==> src/rtl/feistel_engine.sv <==
// rtl/feistel_engine.sv - iterative Feistel round engine sequencing single or triple (EDE) passes
module feistel_engine #(
    parameter int HALF_W = 32,
    parameter int ROUNDS = 16,
    parameter int RND_W  = $clog2(ROUNDS)
) (
    input  logic                clk,
    input  logic                reset,
    input  logic                in_valid,
    output logic                in_ready,
    input  logic [2*HALF_W-1:0] in_block,
    input  logic                is_enc,
    input  logic                tdes,
    output logic                out_valid,
    input  logic                out_ready,
    output logic [2*HALF_W-1:0] out_block,
    output logic [RND_W-1:0]    ks_round,
    output logic [1:0]          ks_key_sel,
    output logic                ks_dec,
    output logic [HALF_W-1:0]   f_r,
    input  logic [HALF_W-1:0]   f_out,
    output logic                busy
);
    typedef enum logic [1:0] {ST_IDLE, ST_ROUND, ST_DONE} state_t;

    localparam logic [RND_W-1:0] LAST_RND = RND_W'(ROUNDS - 1);

    state_t            state_q, state_d;
    logic [HALF_W-1:0] l_q, l_d;
    logic [HALF_W-1:0] r_q, r_d;
    logic [RND_W-1:0]  rnd_q, rnd_d;
    logic [1:0]        pass_q, pass_d;
    logic              enc_q, enc_d;
    logic              tdes_q, tdes_d;

    logic              pass_enc;
    logic              last_rnd;
    logic              last_pass;

    // EDE flips direction only on the middle pass; decrypt walks the keys backwards
    always_comb begin
        pass_enc  = tdes_q ? (enc_q ^ (pass_q == 2'd1)) : enc_q;
        last_rnd  = (rnd_q == LAST_RND);
        last_pass = tdes_q ? (pass_q == 2'd2) : (pass_q == 2'd0);
    end

    always_comb begin
        busy       = (state_q == ST_ROUND);
        in_ready   = (state_q == ST_IDLE);
        out_valid  = (state_q == ST_DONE);
        out_block  = {l_q, r_q};
        f_r        = r_q;
        ks_round   = '0;
        ks_key_sel = 2'd0;
        ks_dec     = 1'b0;
        if (state_q == ST_ROUND) begin
            ks_round   = pass_enc ? rnd_q : (LAST_RND - rnd_q);
            ks_key_sel = tdes_q ? (enc_q ? pass_q : (2'd2 - pass_q)) : 2'd0;
            ks_dec     = !pass_enc;
        end
    end

    always_comb begin
        state_d = state_q;
        l_d     = l_q;
        r_d     = r_q;
        rnd_d   = rnd_q;
        pass_d  = pass_q;
        enc_d   = enc_q;
        tdes_d  = tdes_q;
        case (state_q)
            ST_IDLE: begin
                if (in_valid) begin
                    l_d     = in_block[2*HALF_W-1:HALF_W];
                    r_d     = in_block[HALF_W-1:0];
                    enc_d   = is_enc;
                    tdes_d  = tdes;
                    rnd_d   = '0;
                    pass_d  = 2'd0;
                    state_d = ST_ROUND;
                end
            end
            ST_ROUND: begin
                if (last_rnd) begin
                    // no swap on the last round, so {L,R} feeds the next pass directly
                    l_d   = l_q ^ f_out;
                    rnd_d = '0;
                    if (last_pass) begin
                        state_d = ST_DONE;
                    end else begin
                        pass_d = pass_q + 2'd1;
                    end
                end else begin
                    l_d   = r_q;
                    r_d   = l_q ^ f_out;
                    rnd_d = rnd_q + RND_W'(1);
                end
            end
            ST_DONE: begin
                if (out_ready) begin
                    state_d = ST_IDLE;
                end
            end
            default: state_d = ST_IDLE;
        endcase
    end

    always_ff @(posedge clk) begin
        if (!reset) begin
            state_q <= ST_IDLE;
            l_q     <= '0;
            r_q     <= '0;
            rnd_q   <= '0;
            pass_q  <= 2'd0;
            enc_q   <= 1'b0;
            tdes_q  <= 1'b0;
        end else begin
            state_q <= state_d;
            l_q     <= l_d;
            r_q     <= r_d;
            rnd_q   <= rnd_d;
            pass_q  <= pass_d;
            enc_q   <= enc_d;
            tdes_q  <= tdes_d;
        end
    end
endmodule

==> config.mk <==
export PLATFORM = ihp-sg13g2
export DESIGN_NAME = feistel_engine
export DESIGN_NICKNAME = d
export VERILOG_FILES = /design/src/rtl/feistel_engine.sv
export SDC_FILE = /design/constraint.sdc
export NUM_CORES = 1
export LEC_CHECK = 0
export BUFFER_PORTS_ARGS = -buffer_cell sg13g2_buf_2
export CAP_MARGIN = 20
export CORE_UTILIZATION = 51
export CTS_BUF_LIST = sg13g2_buf_16
export DETAILED_ROUTE_END_ITERATION = 7
export PLACE_DENSITY = 0.8
export SLEW_MARGIN = 20
export SYNTH_ARGS = -nofsm -noshare
export SYNTH_HDL_FRONTEND = slang
export SYNTH_SLANG_ARGS = --single-unit
==> constraint.sdc <==
create_clock -name clk -period 1.3 [get_ports clk]
set_input_delay 0.065 -clock clk [delete_from_list [all_inputs] [get_ports clk]]
set_output_delay 0.065 -clock clk [all_outputs]
set_load 0.01 [all_outputs]
After elaboration in Yosys (flattened, before gate mapping)

Cells that the tools add are included.
Widths: inputs -> output; s select.

Register bits: 74
Input port bits: 102
Output and inout bits: 106

Add/subtract/negate cells: 4
Eq/ne operators: 11
Muxes and demuxes: 26
Bitwise operators: 2
Reduce and logical (&&, ||, !) cells: 9

Operator list:

| cell                | number |
|---|---|
| $mux 32             | 4 |
| $pmux 32 s2         | 2 |
| $xor 32x32->32      | 1 |
| $mux 2              | 10 |
| $mux 4              | 4 |
| $pmux 4 s2          | 1 |
| $reduce_and 4->1    | 2 |
| $ne 2x1->1 const B  | 3 |
| $ne 2x2->1 const B  | 3 |
| $pmux 2 s3          | 1 |
| $add 4x1->4 const B | 1 |
| $eq 2x1->1 const B  | 2 |
| $eq 2x2->1 const B  | 2 |
| $eq 4x4->1 const B  | 1 |
| $logic_not 2->1     | 2 |
| $pmux 2 s2          | 1 |
| $reduce_and 2->1    | 2 |
| $sub 4x4->4 const A | 1 |
| $mux 1              | 3 |
| $reduce_and 3->1    | 1 |
| $add 2x1->2 const B | 1 |
| $reduce_bool 2->1   | 1 |
| $sub 2x2->2 const A | 1 |
| $logic_not 1->1     | 1 |
| $xor 1x1->1         | 1 |

Depth between registers and ports, before layout

Gate-level depths: netlist of the first run.

Depth after elaboration: 5
Mapped depth: 9

Worst setup path after synthesis of the first run

No wires, ideal clock.

Kind: register to register
From: register rnd_q[2]
To: register l_q[28]
Arrival time: 0.935 ns
Required time: 1.178 ns
Slack: 0.242 ns
Stages on the path, launching flop included: 8
Buffers on the path: 3
Cell sequence: dfrbpq_1 > buf_8 > nand4_1 > and2_1 > buf_8 > buf_8 > a221oi_1 > nor2_1

Word-level cells in the longest chain between the ends: 3

RTL lines:

| what                   | RTL line | RTL |
|---|---|---|
| from (decl)            | 31       | `logic [RND_W-1:0] rnd_q, rnd_d;` |
| from (signal assigned) | 121      | `rnd_q <= rnd_d;` |
| $eq 4x4->1             | 43       | `last_rnd = (rnd_q == LAST_RND);` |
| $mux 32                | 84       | `if (last_rnd) begin` |
| $pmux 32 s2            | 71       | `case (state_q)` |
| to (signal assigned)   | 119      | `l_q <= l_d;` |
| to (decl)              | 29       | `logic [HALF_W-1:0] l_q, l_d;` |

No other way between the ends.
A chain may end at the register's enable or synchronous reset.

Worst setup path in the final report of the first run

From: register state_q[0]
To: register l_q[16]

Word-level cells in the longest chain between the ends: 3
Elaborated cells between the ends (all ways): 6
Classes of those cells: eq/ne: 2; mux: 1; reduce/logical: 3

RTL lines:

| what                                                             | RTL line | RTL |
|---|---|---|
| from (decl)                                                      | 28       | `state_t state_q, state_d;` |
| from (signal assigned)                                           | 118      | `state_q <= state_d;` |
| $eq 2x1->1 / $logic_not 2->1 (equally long branches)             | 71       |  |
| $reduce_bool 2->1 (no line) / $ne 2x2->1 (equally long branches) | --       |  |
| $reduce_and 2->1 (no line)                                       | --       |  |

Parallel ways exist; a longest one is shown, timed or not.

==> implementation parameters, run 1 <==
Parameter                              Value

Power and ir drop
  Net Sw Power    1.559 mW
  Internal power of the cells    5.777 mW
  Worst vdd rail ir drop    8.213 mV
  Part of the power in registers    0.476
  Switching power share of the total    0.2125
  Portion of total power attributed to the clock network    0.365
  Pwr dens    621.9 nW/µm²
  LEAKAGE    397.6 nW
  Comb pwr share    0.159

Floorplanning
  Height of the die    166.1 µm
  Taps Inserted    0
  Area enclosed by the die boundary    27600 µm²
  Die width    166.1 µm
  Number of cell rows    34
  Count of boundary I/O pins    208
  Core Region    16780 µm²
  Effective utilization at floorplan    0.5226

GRT
  Global-route wire length before repair    36170 µm
  Number of global-route vias before repair    5098
  Maximum number of pins on one net before global-route repair    17
  Global-route usage over all layers    0.1140
  Antenna violations before repair    0
  Total overflow reported by the global router    0

Route
  Number of nets with antenna violations after detailed routing    0
  Drt drc    0
  Count of vias placed by the detailed router    5219
  Routed wire length    23470 µm
  Drt initial violations    381
  DR vias/cell    5.799
  DRT Pass-1 Iters    5
  Routed len/inst    26.07 µm

Placed design
  Post-placement cell area    10950 µm²
  I/O Buffers    207
  Post-detail-place hpwl    18810 µm
  GPL Wtd Cong    0.5934
  Post-placement worst setup slack    0.06271 ns

Layout
  Footprint of the multi-input gates    4108 µm²
  Antenna cells    0
  Final core utilization    0.7030
  Area growth from synthesis to layout    34.51%
  Flip-flop and latch area    3625 µm²
  Fill count    807
  Nets    998
  Post-route cell area    11800 µm²
  Fraction of final layout cells with drive strength greater than 1    0.2822

Worst setup path
  Critical Setup Path Class    reg2reg
  Data arrival time of the worst path    1.32 ns
  Critical path fanouts, max    8
  Kind of start point of the critical path    flip-flop
  Worst endpoint required time    1.38 ns
  Crit end category    flip-flop

Timing
  Setup-failing EPs final    0
  Actual transition at the worst max-transition pin    0.2302 ns
  Maximum clock frequency    806.9 MHz
  Final worst-path setup slack    0.06068 ns
  Hold violation count in the final report    0
  Total count of max-transition violations in the final report    0
  Min Clock Period, post-route    1.239 ns
  Clock Skews    0.003548 ns
  Max-fanout violation count    1
  Ratio of final minimum period to clock period    0.9533
  Worst-case headroom to the max-slew limit    0.9082

Logic synthesis
  Number of standard cells after synthesis    587
  Post-Syn Area    8769 µm²
  Flip-flop and latch count after synthesis    74
  Mux cell area share after synthesis    0.006414
  Number of unique standard cell types used by synthesis    29
  Complex-gate fraction of the synthesized area    0.1715
  Fraction of synthesized cell area in xor and xnor cells    0.06456
  Yosys warns    1
  Area share of and/or/nand/nor cells after synthesis    0.2259
  Main flop type after synthesis    dfrbpq_1
  Synthesized area divided by synthesized cell count    14.94 µm²
  Sequential element share of the synthesized area    0.4134
  Combinational family with the most area after synthesis    simple AND/OR/NAND/NOR gates

Clock tree
  Clock tree from TritonCTS    done
  Clock slew at reported path FFs    0.02 ns
  TritonCTS Buffers    17
  Root buf cell    buf_16
  Number of clock sinks seen by CTS    74
  CTS Buffer Depth    2
  Hold-fix buffer count after cts    0
  Insertion delay of the later-clocked pin in the worst-skew pair    0.21 ns
  H-tree depth reported by CTS    4

Run status
  Run status    finished, violations left
  Violated checks    fanout limit

Worst hold path
  HP Class    in2reg

Run
  MaxCap Viol Count    0
per-stage QoR:
stage | hold slack [ns] | std cells | setup TNS (ns) | total power, mW
after global placement | 0.2433 | 871 | 0 | 4.612
after detailed placement | 0.2460 | 873 | 0 | 4.651
after global routing | 0.01556 | 900 | -0.1143 | 7.589
final | 0.03005 | 900 | 0 | 7.336
after CTS | 0.01422 | 896 | 0 | 7.354
after floorplan | 0.1739 | 660 | 0 | 4.190
Yosys cell counts (8+ instances only):
library cell  instances  area share
a221oi_1             32       0.053
a21oi_1               8      0.0083
nand2b_1             34       0.035
o21ai_1             103        0.11
buf_1                56       0.046
xor2_1               38       0.063
dfrbpq_1             74        0.41
nor2b_1              32       0.033
buf_4                 9       0.015
nor2_1               81       0.067
nand3_1              35       0.036
buf_8                18       0.048
nor3_1               33       0.034
cells by family (layout without fill, tap and decap cells):
family | Yosys count | in the layout
simple gates | 232 | 232
other cells | 1 | 74
flops | 74 | 74
mux | 3 | 3
compound gates | 146 | 146
xor+xnor | 39 | 39
buf+inv | 92 | 332
placed cells by master (no fill, tap or decap), drive strengths merged:
| master | synthesis | routed |
|---|---|---|
| buf | 88 | 322 |
| mux2 | 3 | 3 |
| a221oi | 32 | 32 |
| nand2 | 5 | 5 |
| dfrbpq | 74 | 74 |
| nand2b | 34 | 34 |
| xor2 | 38 | 38 |
| nand3b | 3 | 3 |
| nor4 | 1 | 1 |
| nor2 | 82 | 82 |
| a21oi | 8 | 8 |
| nand3 | 35 | 35 |
| inv | 4 | 10 |
| and3 | 2 | 2 |
| nand4 | 1 | 1 |
| or3 | 1 | 1 |
| a22oi | 3 | 3 |
| tiehi | 1 | 74 |
| and2 | 2 | 2 |
| nor2b | 32 | 32 |
| and4 | 1 | 1 |
| nor3 | 33 | 33 |
| xnor2 | 1 | 1 |
| o21ai | 103 | 103 |
power groups by stage:
stage	Sequential (mW)	Clock, mW	Combinational, mW
global route	3.52	2.80	1.27
CTS	3.49	2.71	1.15
finish	3.49	2.68	1.16
detailed placement	3.51	0	1.14
global placement	3.50	0	1.11
floorplan	3.51	0	0.681
routing by layer:
metal	share of wire	GRT usage	up-vias	wire length, µm
Metal1	-	-	2602	-
Metal2	0.53	0.3090	2367	12430
Metal3	0.41	0.1597	248	9584
Metal4	0.062	0.006407	2	1446
Metal5	0.00034	0	-	8
final timing paths:
path | endpoint | slack, ns | from | depth (start not counted)
setup / recovery | l_q[16]$_SDFFE_PN0P_ | 0.06 | state_q[0]$_SDFFE_PN0P_ | 7
hold / removal | enc_q$_SDFFE_PN0P_ | 0.03 | is_enc | 3
setup reg to reg | l_q[16]$_SDFFE_PN0P_ | 0.06 | state_q[0]$_SDFFE_PN0P_ | 7
hold reg to reg | f_r[24]$_SDFFE_PN0P_ | 0.33 | f_r[24]$_SDFFE_PN0P_ | 2
critical path, stage by stage, from the launching register on:
cell	delay [ns]
dfrbpq_1	0.23
nand2b_1	0.09
buf_1	0.16
nor2_1	0.11
buf_2	0.16
buf_2	0.16
a221oi_1	0.11
nor2_1	0.09
registers in the layout, indices dropped and copies added, names as in the netlist:
signal / cells
f_r: 32
enc_q: 1
state_q: 2
pass_q: 2
l_q: 32
tdes_q: 1
rnd_q: 4
area by class of cell:
type	instances	area share
flip-flops and latches	74	0.3073
clock inverters	6	0.002769
tie cells	74	0.04553
inverters	4	0.002000
repair buffers	305	0.2287
multi-input cells	420	0.3483
clock buffers	17	0.06537
timing repair:
action                                  in CTS  in global routing
endpoints found under the setup margin       0                 18
setup buffers                                0                  4
gates resized for setup                      0                  5
No activity file was read; power rests on OpenSTA's default activity.
==> run 2, diff against run 1 <==
CORE_UTILIZATION = 55   (was 51)
PLACE_DENSITY = 0.86   (was 0.8)
clock period = 1.6 ns   (was 1.3 ns; I/O delays follow)
==> run 2 against run 1 <==
Effect of this change:
- the flow still finishes with violations (fanout limit)
- sequential power is 19% lower
- final cell count is 2.1% lower
- largest power group unchanged
- worst hold slack better by 0.025 ns
- utilization is 3.6 points higher
- count of clock-buffer cells in the layout stayed put
- non-clock buffer count is 19 lower
==> implementation parameters, run 2 (synthesized netlist as in run 1, its figures left out) <==
Parameter                              Value

Clock tree
  CTS Buffer Depth    2
  Hold-fix buffer count after cts    0
  Clock slew at reported path FFs    0.02 ns
  Root buf cell    buf_16
  Clock tree from TritonCTS    done
  Insertion delay of the later-clocked pin in the worst-skew pair    0.21 ns
  Number of clock sinks seen by CTS    74
  TritonCTS Buffers    17
  H-tree depth reported by CTS    4

Placed design
  Post-detail-place hpwl    18990 µm
  GPL Wtd Cong    0.5622
  I/O Buffers    207

Floorplanning
  Area enclosed by the die boundary    26010 µm²
  Effective utilization at floorplan    0.5590
  Count of boundary I/O pins    208
  Height of the die    161.3 µm
  Taps Inserted    0
  Number of cell rows    33
  Core Region    15690 µm²
  Die width    161.3 µm

Power and ir drop
  Part of the power in registers    0.477
  Internal power of the cells    4.677 mW
  Switching power share of the total    0.2146
  Net Sw Power    1.278 mW
  LEAKAGE    337.6 nW
  Total Power Consumption    5.956 mW
  Worst vdd rail ir drop    8.919 mV
  Portion of total power attributed to the clock network    0.367
  Comb pwr share    0.156
  Pwr dens    513.9 nW/µm²

Layout
  Most common library cell in the layout ignoring fill and taps    buf_2
  Fraction of final layout cells with drive strength greater than 1    0.2713
  Area growth from synthesis to layout    32.17%
  Antenna cells    0
  Commonest cells after routing, fill and taps aside    215 x buf_2, 103 x o21ai_1, 81 x nor2_1, 74 x dfrbpq_1, 74 x tiehi
  Nets    979

Timing
  Worst-case headroom to the max-slew limit    0.8714
  Worst hold slack    0.05464 ns
  Clock Skews    0.004988 ns
  Min Clock Period, post-route    1.465 ns
  Total count of max-transition violations in the final report    0
  Setup-failing EPs final    0
  Actual transition at the worst max-transition pin    0.3224 ns
  Final sum of negative setup slack    0 ns
  Maximum clock frequency    682.4 MHz
  Hold violation count in the final report    0
  Ratio of final minimum period to clock period    0.9158
  Max-fanout violation count    1
  Unrepaired setup endpoints after global routing    false

Route
  DRT Pass-1 Iters    5
  Routed len/inst    26.85 µm
  Metal3 routed wirelength    9678 µm
  Drt initial violations    494
  DR vias/cell    5.842
  Metal2 wire length    12700 µm
  Routed wire length    23650 µm
  Count of vias placed by the detailed router    5147
  Number of nets with antenna violations after detailed routing    0
  Drt drc    0
  Uppermost layer routed    Metal4
  Detail Route Metal4 WL    1271 µm

GRT
  Total overflow reported by the global router    0
  Global-route usage over all layers    0.1203
  Global-route wire length before repair    35910 µm
  Maximum number of pins on one net before global-route repair    17
  Number of global-route vias before repair    5119
  Antenna violations before repair    0

Run
  MaxCap Viol Count    0

Worst setup path
  Kind of start point of the critical path    flip-flop
  Critical path fanouts, max    8
  Flop2flop setup slack    0.13 ns
  Data arrival time of the worst path    1.56 ns
  Crit end category    flip-flop
  Critical Setup Path Class    reg2reg
  Worst endpoint required time    1.69 ns

Run status
  Violated checks    fanout limit
  Run status    finished, violations left

Worst hold path
  HP Class    in2reg
run 2: cell count changes in the layout (fill, tap and decap cells not counted), sizes merged:
cell,delta
buf,-19
run 2: what timing repair did:
action / CTS / global route
gates resized for setup: 0 / 2
setup endpoints to repair: 0 / 17
setup buffers: 0 / 2
run 2: area by class of cell:
| type | count | area, µm² |
|---|---|---|
| tie | 74 | 537.1 |
| clock buffer | 17 | 771.1 |
| timing repair buffer | 286 | 2488 |
| fill | 742 | 4097 |
| sequential | 74 | 3625 |
| inverter | 4 | 23.59 |
| clock inverter | 6 | 32.66 |
| multi-input combinational | 420 | 4113 |
run 2: final timing paths:
check / start / end / cells after the start
max: state_q[0]$_SDFFE_PN0P_ / f_r[11]$_SDFFE_PN0P_ / 8
min: is_enc / enc_q$_SDFFE_PN0P_ / 3
max reg2reg: state_q[0]$_SDFFE_PN0P_ / f_r[11]$_SDFFE_PN0P_ / 8
min reg2reg: f_r[12]$_SDFFE_PN0P_ / f_r[12]$_SDFFE_PN0P_ / 2
run 2: per-layer routing:
layer	track usage	vias to the layer above
Metal5	0	-
Metal3	0.1746	222
Metal4	0.002448	0
Metal2	0.3222	2367
Metal1	-	2558
run 2: metrics by stage:
| stage | setup slack [ns] | area (µm²) | utilization | cells |
|---|---|---|---|---|
| after CTS | 0.01198 | 11570 | 0.7373 | 879 |
| after global placement | 0.1788 | 10760 | 0.6856 | 855 |
| after floorplan | 0.5422 | 9299 | - | 660 |
| after detailed placement | 0.09540 | 10760 | 0.6861 | 856 |
| final | 0.1347 | 11590 | 0.7388 | 881 |
| after global routing | 0.02785 | 11590 | 0.7388 | 881 |
run 2: power by group through the flow:
| stage | Combinational [mW] | Clock [mW] | Sequential [mW] |
|---|---|---|---|
| floorplan | 0.553 | 0 | 2.85 |
| global placement | 0.878 | 0 | 2.85 |
| detailed placement | 0.905 | 0 | 2.86 |
| CTS | 0.915 | 2.20 | 2.84 |
| global route | 1.01 | 2.27 | 2.86 |
| finish | 0.928 | 2.19 | 2.84 |
run 2: critical path, stage by stage, from the launching register on:
cell      delay (ns)
dfrbpq_1        0.23
buf_1           0.20
nor2_2          0.13
a22oi_1         0.12
buf_1           0.19
buf_1           0.14
buf_1           0.17
nand3_1         0.13
nand2b_1        0.05
==> run 3, diff against run 2 <==
PLACE_DENSITY = 0.88   (was 0.86)
==> run 3 against run 2 <==
Effect of this change:
- sequential power about the same
- largest cell class unchanged
- clock power barely moved
- global-route usage is the same
- worst hold slack lost 0.0038 ns
- wire length hardly changed
- sequential cell count unchanged
- die area is the same
- setup slack gained 0.038 ns
- first-iteration DRC count decreased by 9.3%
- total power barely moved
- the run still ends with fanout limit unresolved
- via count about the same
- non-clock buffer count fell by 4
==> implementation parameters, run 3 (synthesized netlist as in run 1, its figures left out) <==
Parameter                              Value

Run status
  Run status    finished, violations left
  Violated checks    fanout limit

Clock tree
  Clock tree from TritonCTS    done
  CTS Buffer Depth    2
  TritonCTS Buffers    17
  Number of clock sinks seen by CTS    74
  Post-CTS repair timing setup buffer count    0
  Insertion delay of the later-clocked pin in the worst-skew pair    0.21 ns
  Clock slew at reported path FFs    0.02 ns
  H-tree depth reported by CTS    4
  Resize count post-CTS    0
  Hold-fix buffer count after cts    0
  Root buf cell    buf_16

Worst setup path
  Worst path max stage delay    0.27 ns
  Crit end category    flip-flop
  Kind of cell adding the most delay to the critical path    buffers and inverters
  Kind of start point of the critical path    flip-flop
  Critical path fanouts, max    8
  Ordered cell list for the critical path    nand2b_1 > inv_1 > a22oi_1 > buf_1 > buf_1 > nand3_1 > nand2b_1
  Buf+Inv Stages, Crit Path    3
  Worst endpoint required time    1.69 ns
  Critical Setup Path Class    reg2reg
  Data arrival time of the worst path    1.52 ns
  Cell with the largest stage delay on the worst path    dfrbpq_1

GRT
  Global-route usage over all layers    0.1203
  Global-route wire length before repair    35800 µm
  Maximum number of pins on one net before global-route repair    17
  Total overflow reported by the global router    0
  Antenna violations before repair    0
  Number of global-route vias before repair    5039

Floorplanning
  Effective utilization at floorplan    0.5590
  Die width    161.3 µm
  Count of boundary I/O pins    208
  Taps Inserted    0
  Core Region    15690 µm²
  Height of the die    161.3 µm
  Area enclosed by the die boundary    26010 µm²
  Number of cell rows    33

Timing
  Actual transition at the worst max-transition pin    0.3230 ns
  Hold violation count in the final report    0
  Setup-failing EPs final    0
  Final sum of negative setup slack    0 ns
  Max-fanout violation count    1
  Min Clock Period, post-route    1.427 ns
  Maximum clock frequency    700.8 MHz
  Clock Skews    0.003093 ns
  Unrepaired setup endpoints after global routing    false
  Final worst-path setup slack    0.1731 ns
  Worst-case headroom to the max-slew limit    0.8712
  Total count of max-transition violations in the final report    0
  Ratio of final minimum period to clock period    0.8918

Layout
  Area growth from synthesis to layout    31.97%
  Cell Count, Final, Fillers Out    877
  Fraction of final layout cells with drive strength greater than 1    0.2691
  Most common library cell in the layout ignoring fill and taps    buf_2
  Antenna cells    0
  Footprint of the multi-input gates    4108 µm²
  Fill count    731
  Flip-flop and latch area    3625 µm²
  Nets    975
  Commonest cells after routing, fill and taps aside    212 x buf_2, 103 x o21ai_1, 81 x nor2_1, 74 x dfrbpq_1, 74 x tiehi

Power and ir drop
  LEAKAGE    342.9 nW
  Pwr dens    515.0 nW/µm²
  Worst vdd rail ir drop    9.465 mV
  Total Power Consumption    5.960 mW

Placed design
  GPL Wtd Cong    0.5500
  Post-detail-place hpwl    19110 µm
  Inst Count DP    854
  Post-placement worst setup slack    0.2070 ns
  I/O Buffers    207

Route
  Drt drc    0
  Drt initial violations    448
  DRT Pass-1 Iters    5
  Metal2 wire length    12590 µm
  Number of nets with antenna violations after detailed routing    0
  Routed wire length    23670 µm
  DR vias/cell    5.871
  Metal3 routed wirelength    9620 µm
  Detail Route Metal4 WL    1446 µm
  Routed len/inst    26.99 µm
  Count of vias placed by the detailed router    5149

Worst hold path
  HP Class    in2reg

Run
  MaxCap Viol Count    0
## run 3: cell types whose count changed in the layout (fill, tap and decap cells not counted), sizes merged
cell / delta
buf: -4
## run 3: metal layers
metal / share of wire / global-route usage / vias up
Metal5: 0.00055 / 0 / -
Metal2: 0.53 / 0.3224 / 2355
Metal1: - / - / 2555
Metal4: 0.061 / 0.008916 / 2
Metal3: 0.41 / 0.1695 / 237
## run 3: final timing paths
check,from,endpoint,slack [ns],cells after the start
worst max register to register,state_q[1]$_SDFFE_PN0P_,f_r[19]$_SDFFE_PN0P_,0.17,7
worst min-delay path,tdes,tdes_q$_SDFFE_PN0P_,0.05,3
worst min register to register,f_r[12]$_SDFFE_PN0P_,f_r[12]$_SDFFE_PN0P_,0.33,2
worst max-delay path,state_q[1]$_SDFFE_PN0P_,f_r[19]$_SDFFE_PN0P_,0.17,7
## run 3: tightest hold or removal path, cell delays in order
cell and delay [ns]:
buf_2 0.06, nand3_1 0.04, a21oi_1 0.05
## run 3: final cells by class
cell class / count / area share
Timing Repair Buffer: 282 / 0.2140
Sequential cell: 74 / 0.3133
Multi-Input combinational cell: 420 / 0.3550
Tie cell: 74 / 0.04641
Clock buffer: 17 / 0.06664
Inverter: 4 / 0.001881
Clock inverter: 6 / 0.002822
## run 3: per-stage QoR
step                  util  hold WS [ns]  area [µm²]
detailed placement  0.6864        0.2676       10770
finish              0.7377       0.05081       11570
floorplan                -        0.1889        9299
global route        0.7377       0.04642       11570
global placement    0.6864        0.2579       10770
CTS                 0.7377       0.04016       11570
## run 3: power by group
| part | switching [mW] | internal, mW |
|---|---|---|
| sequential | 0.120 | 2.72 |
| clock | 0.647 | 1.54 |
| combinational | 0.515 | 0.412 |
| total | 1.28 | 4.68 |
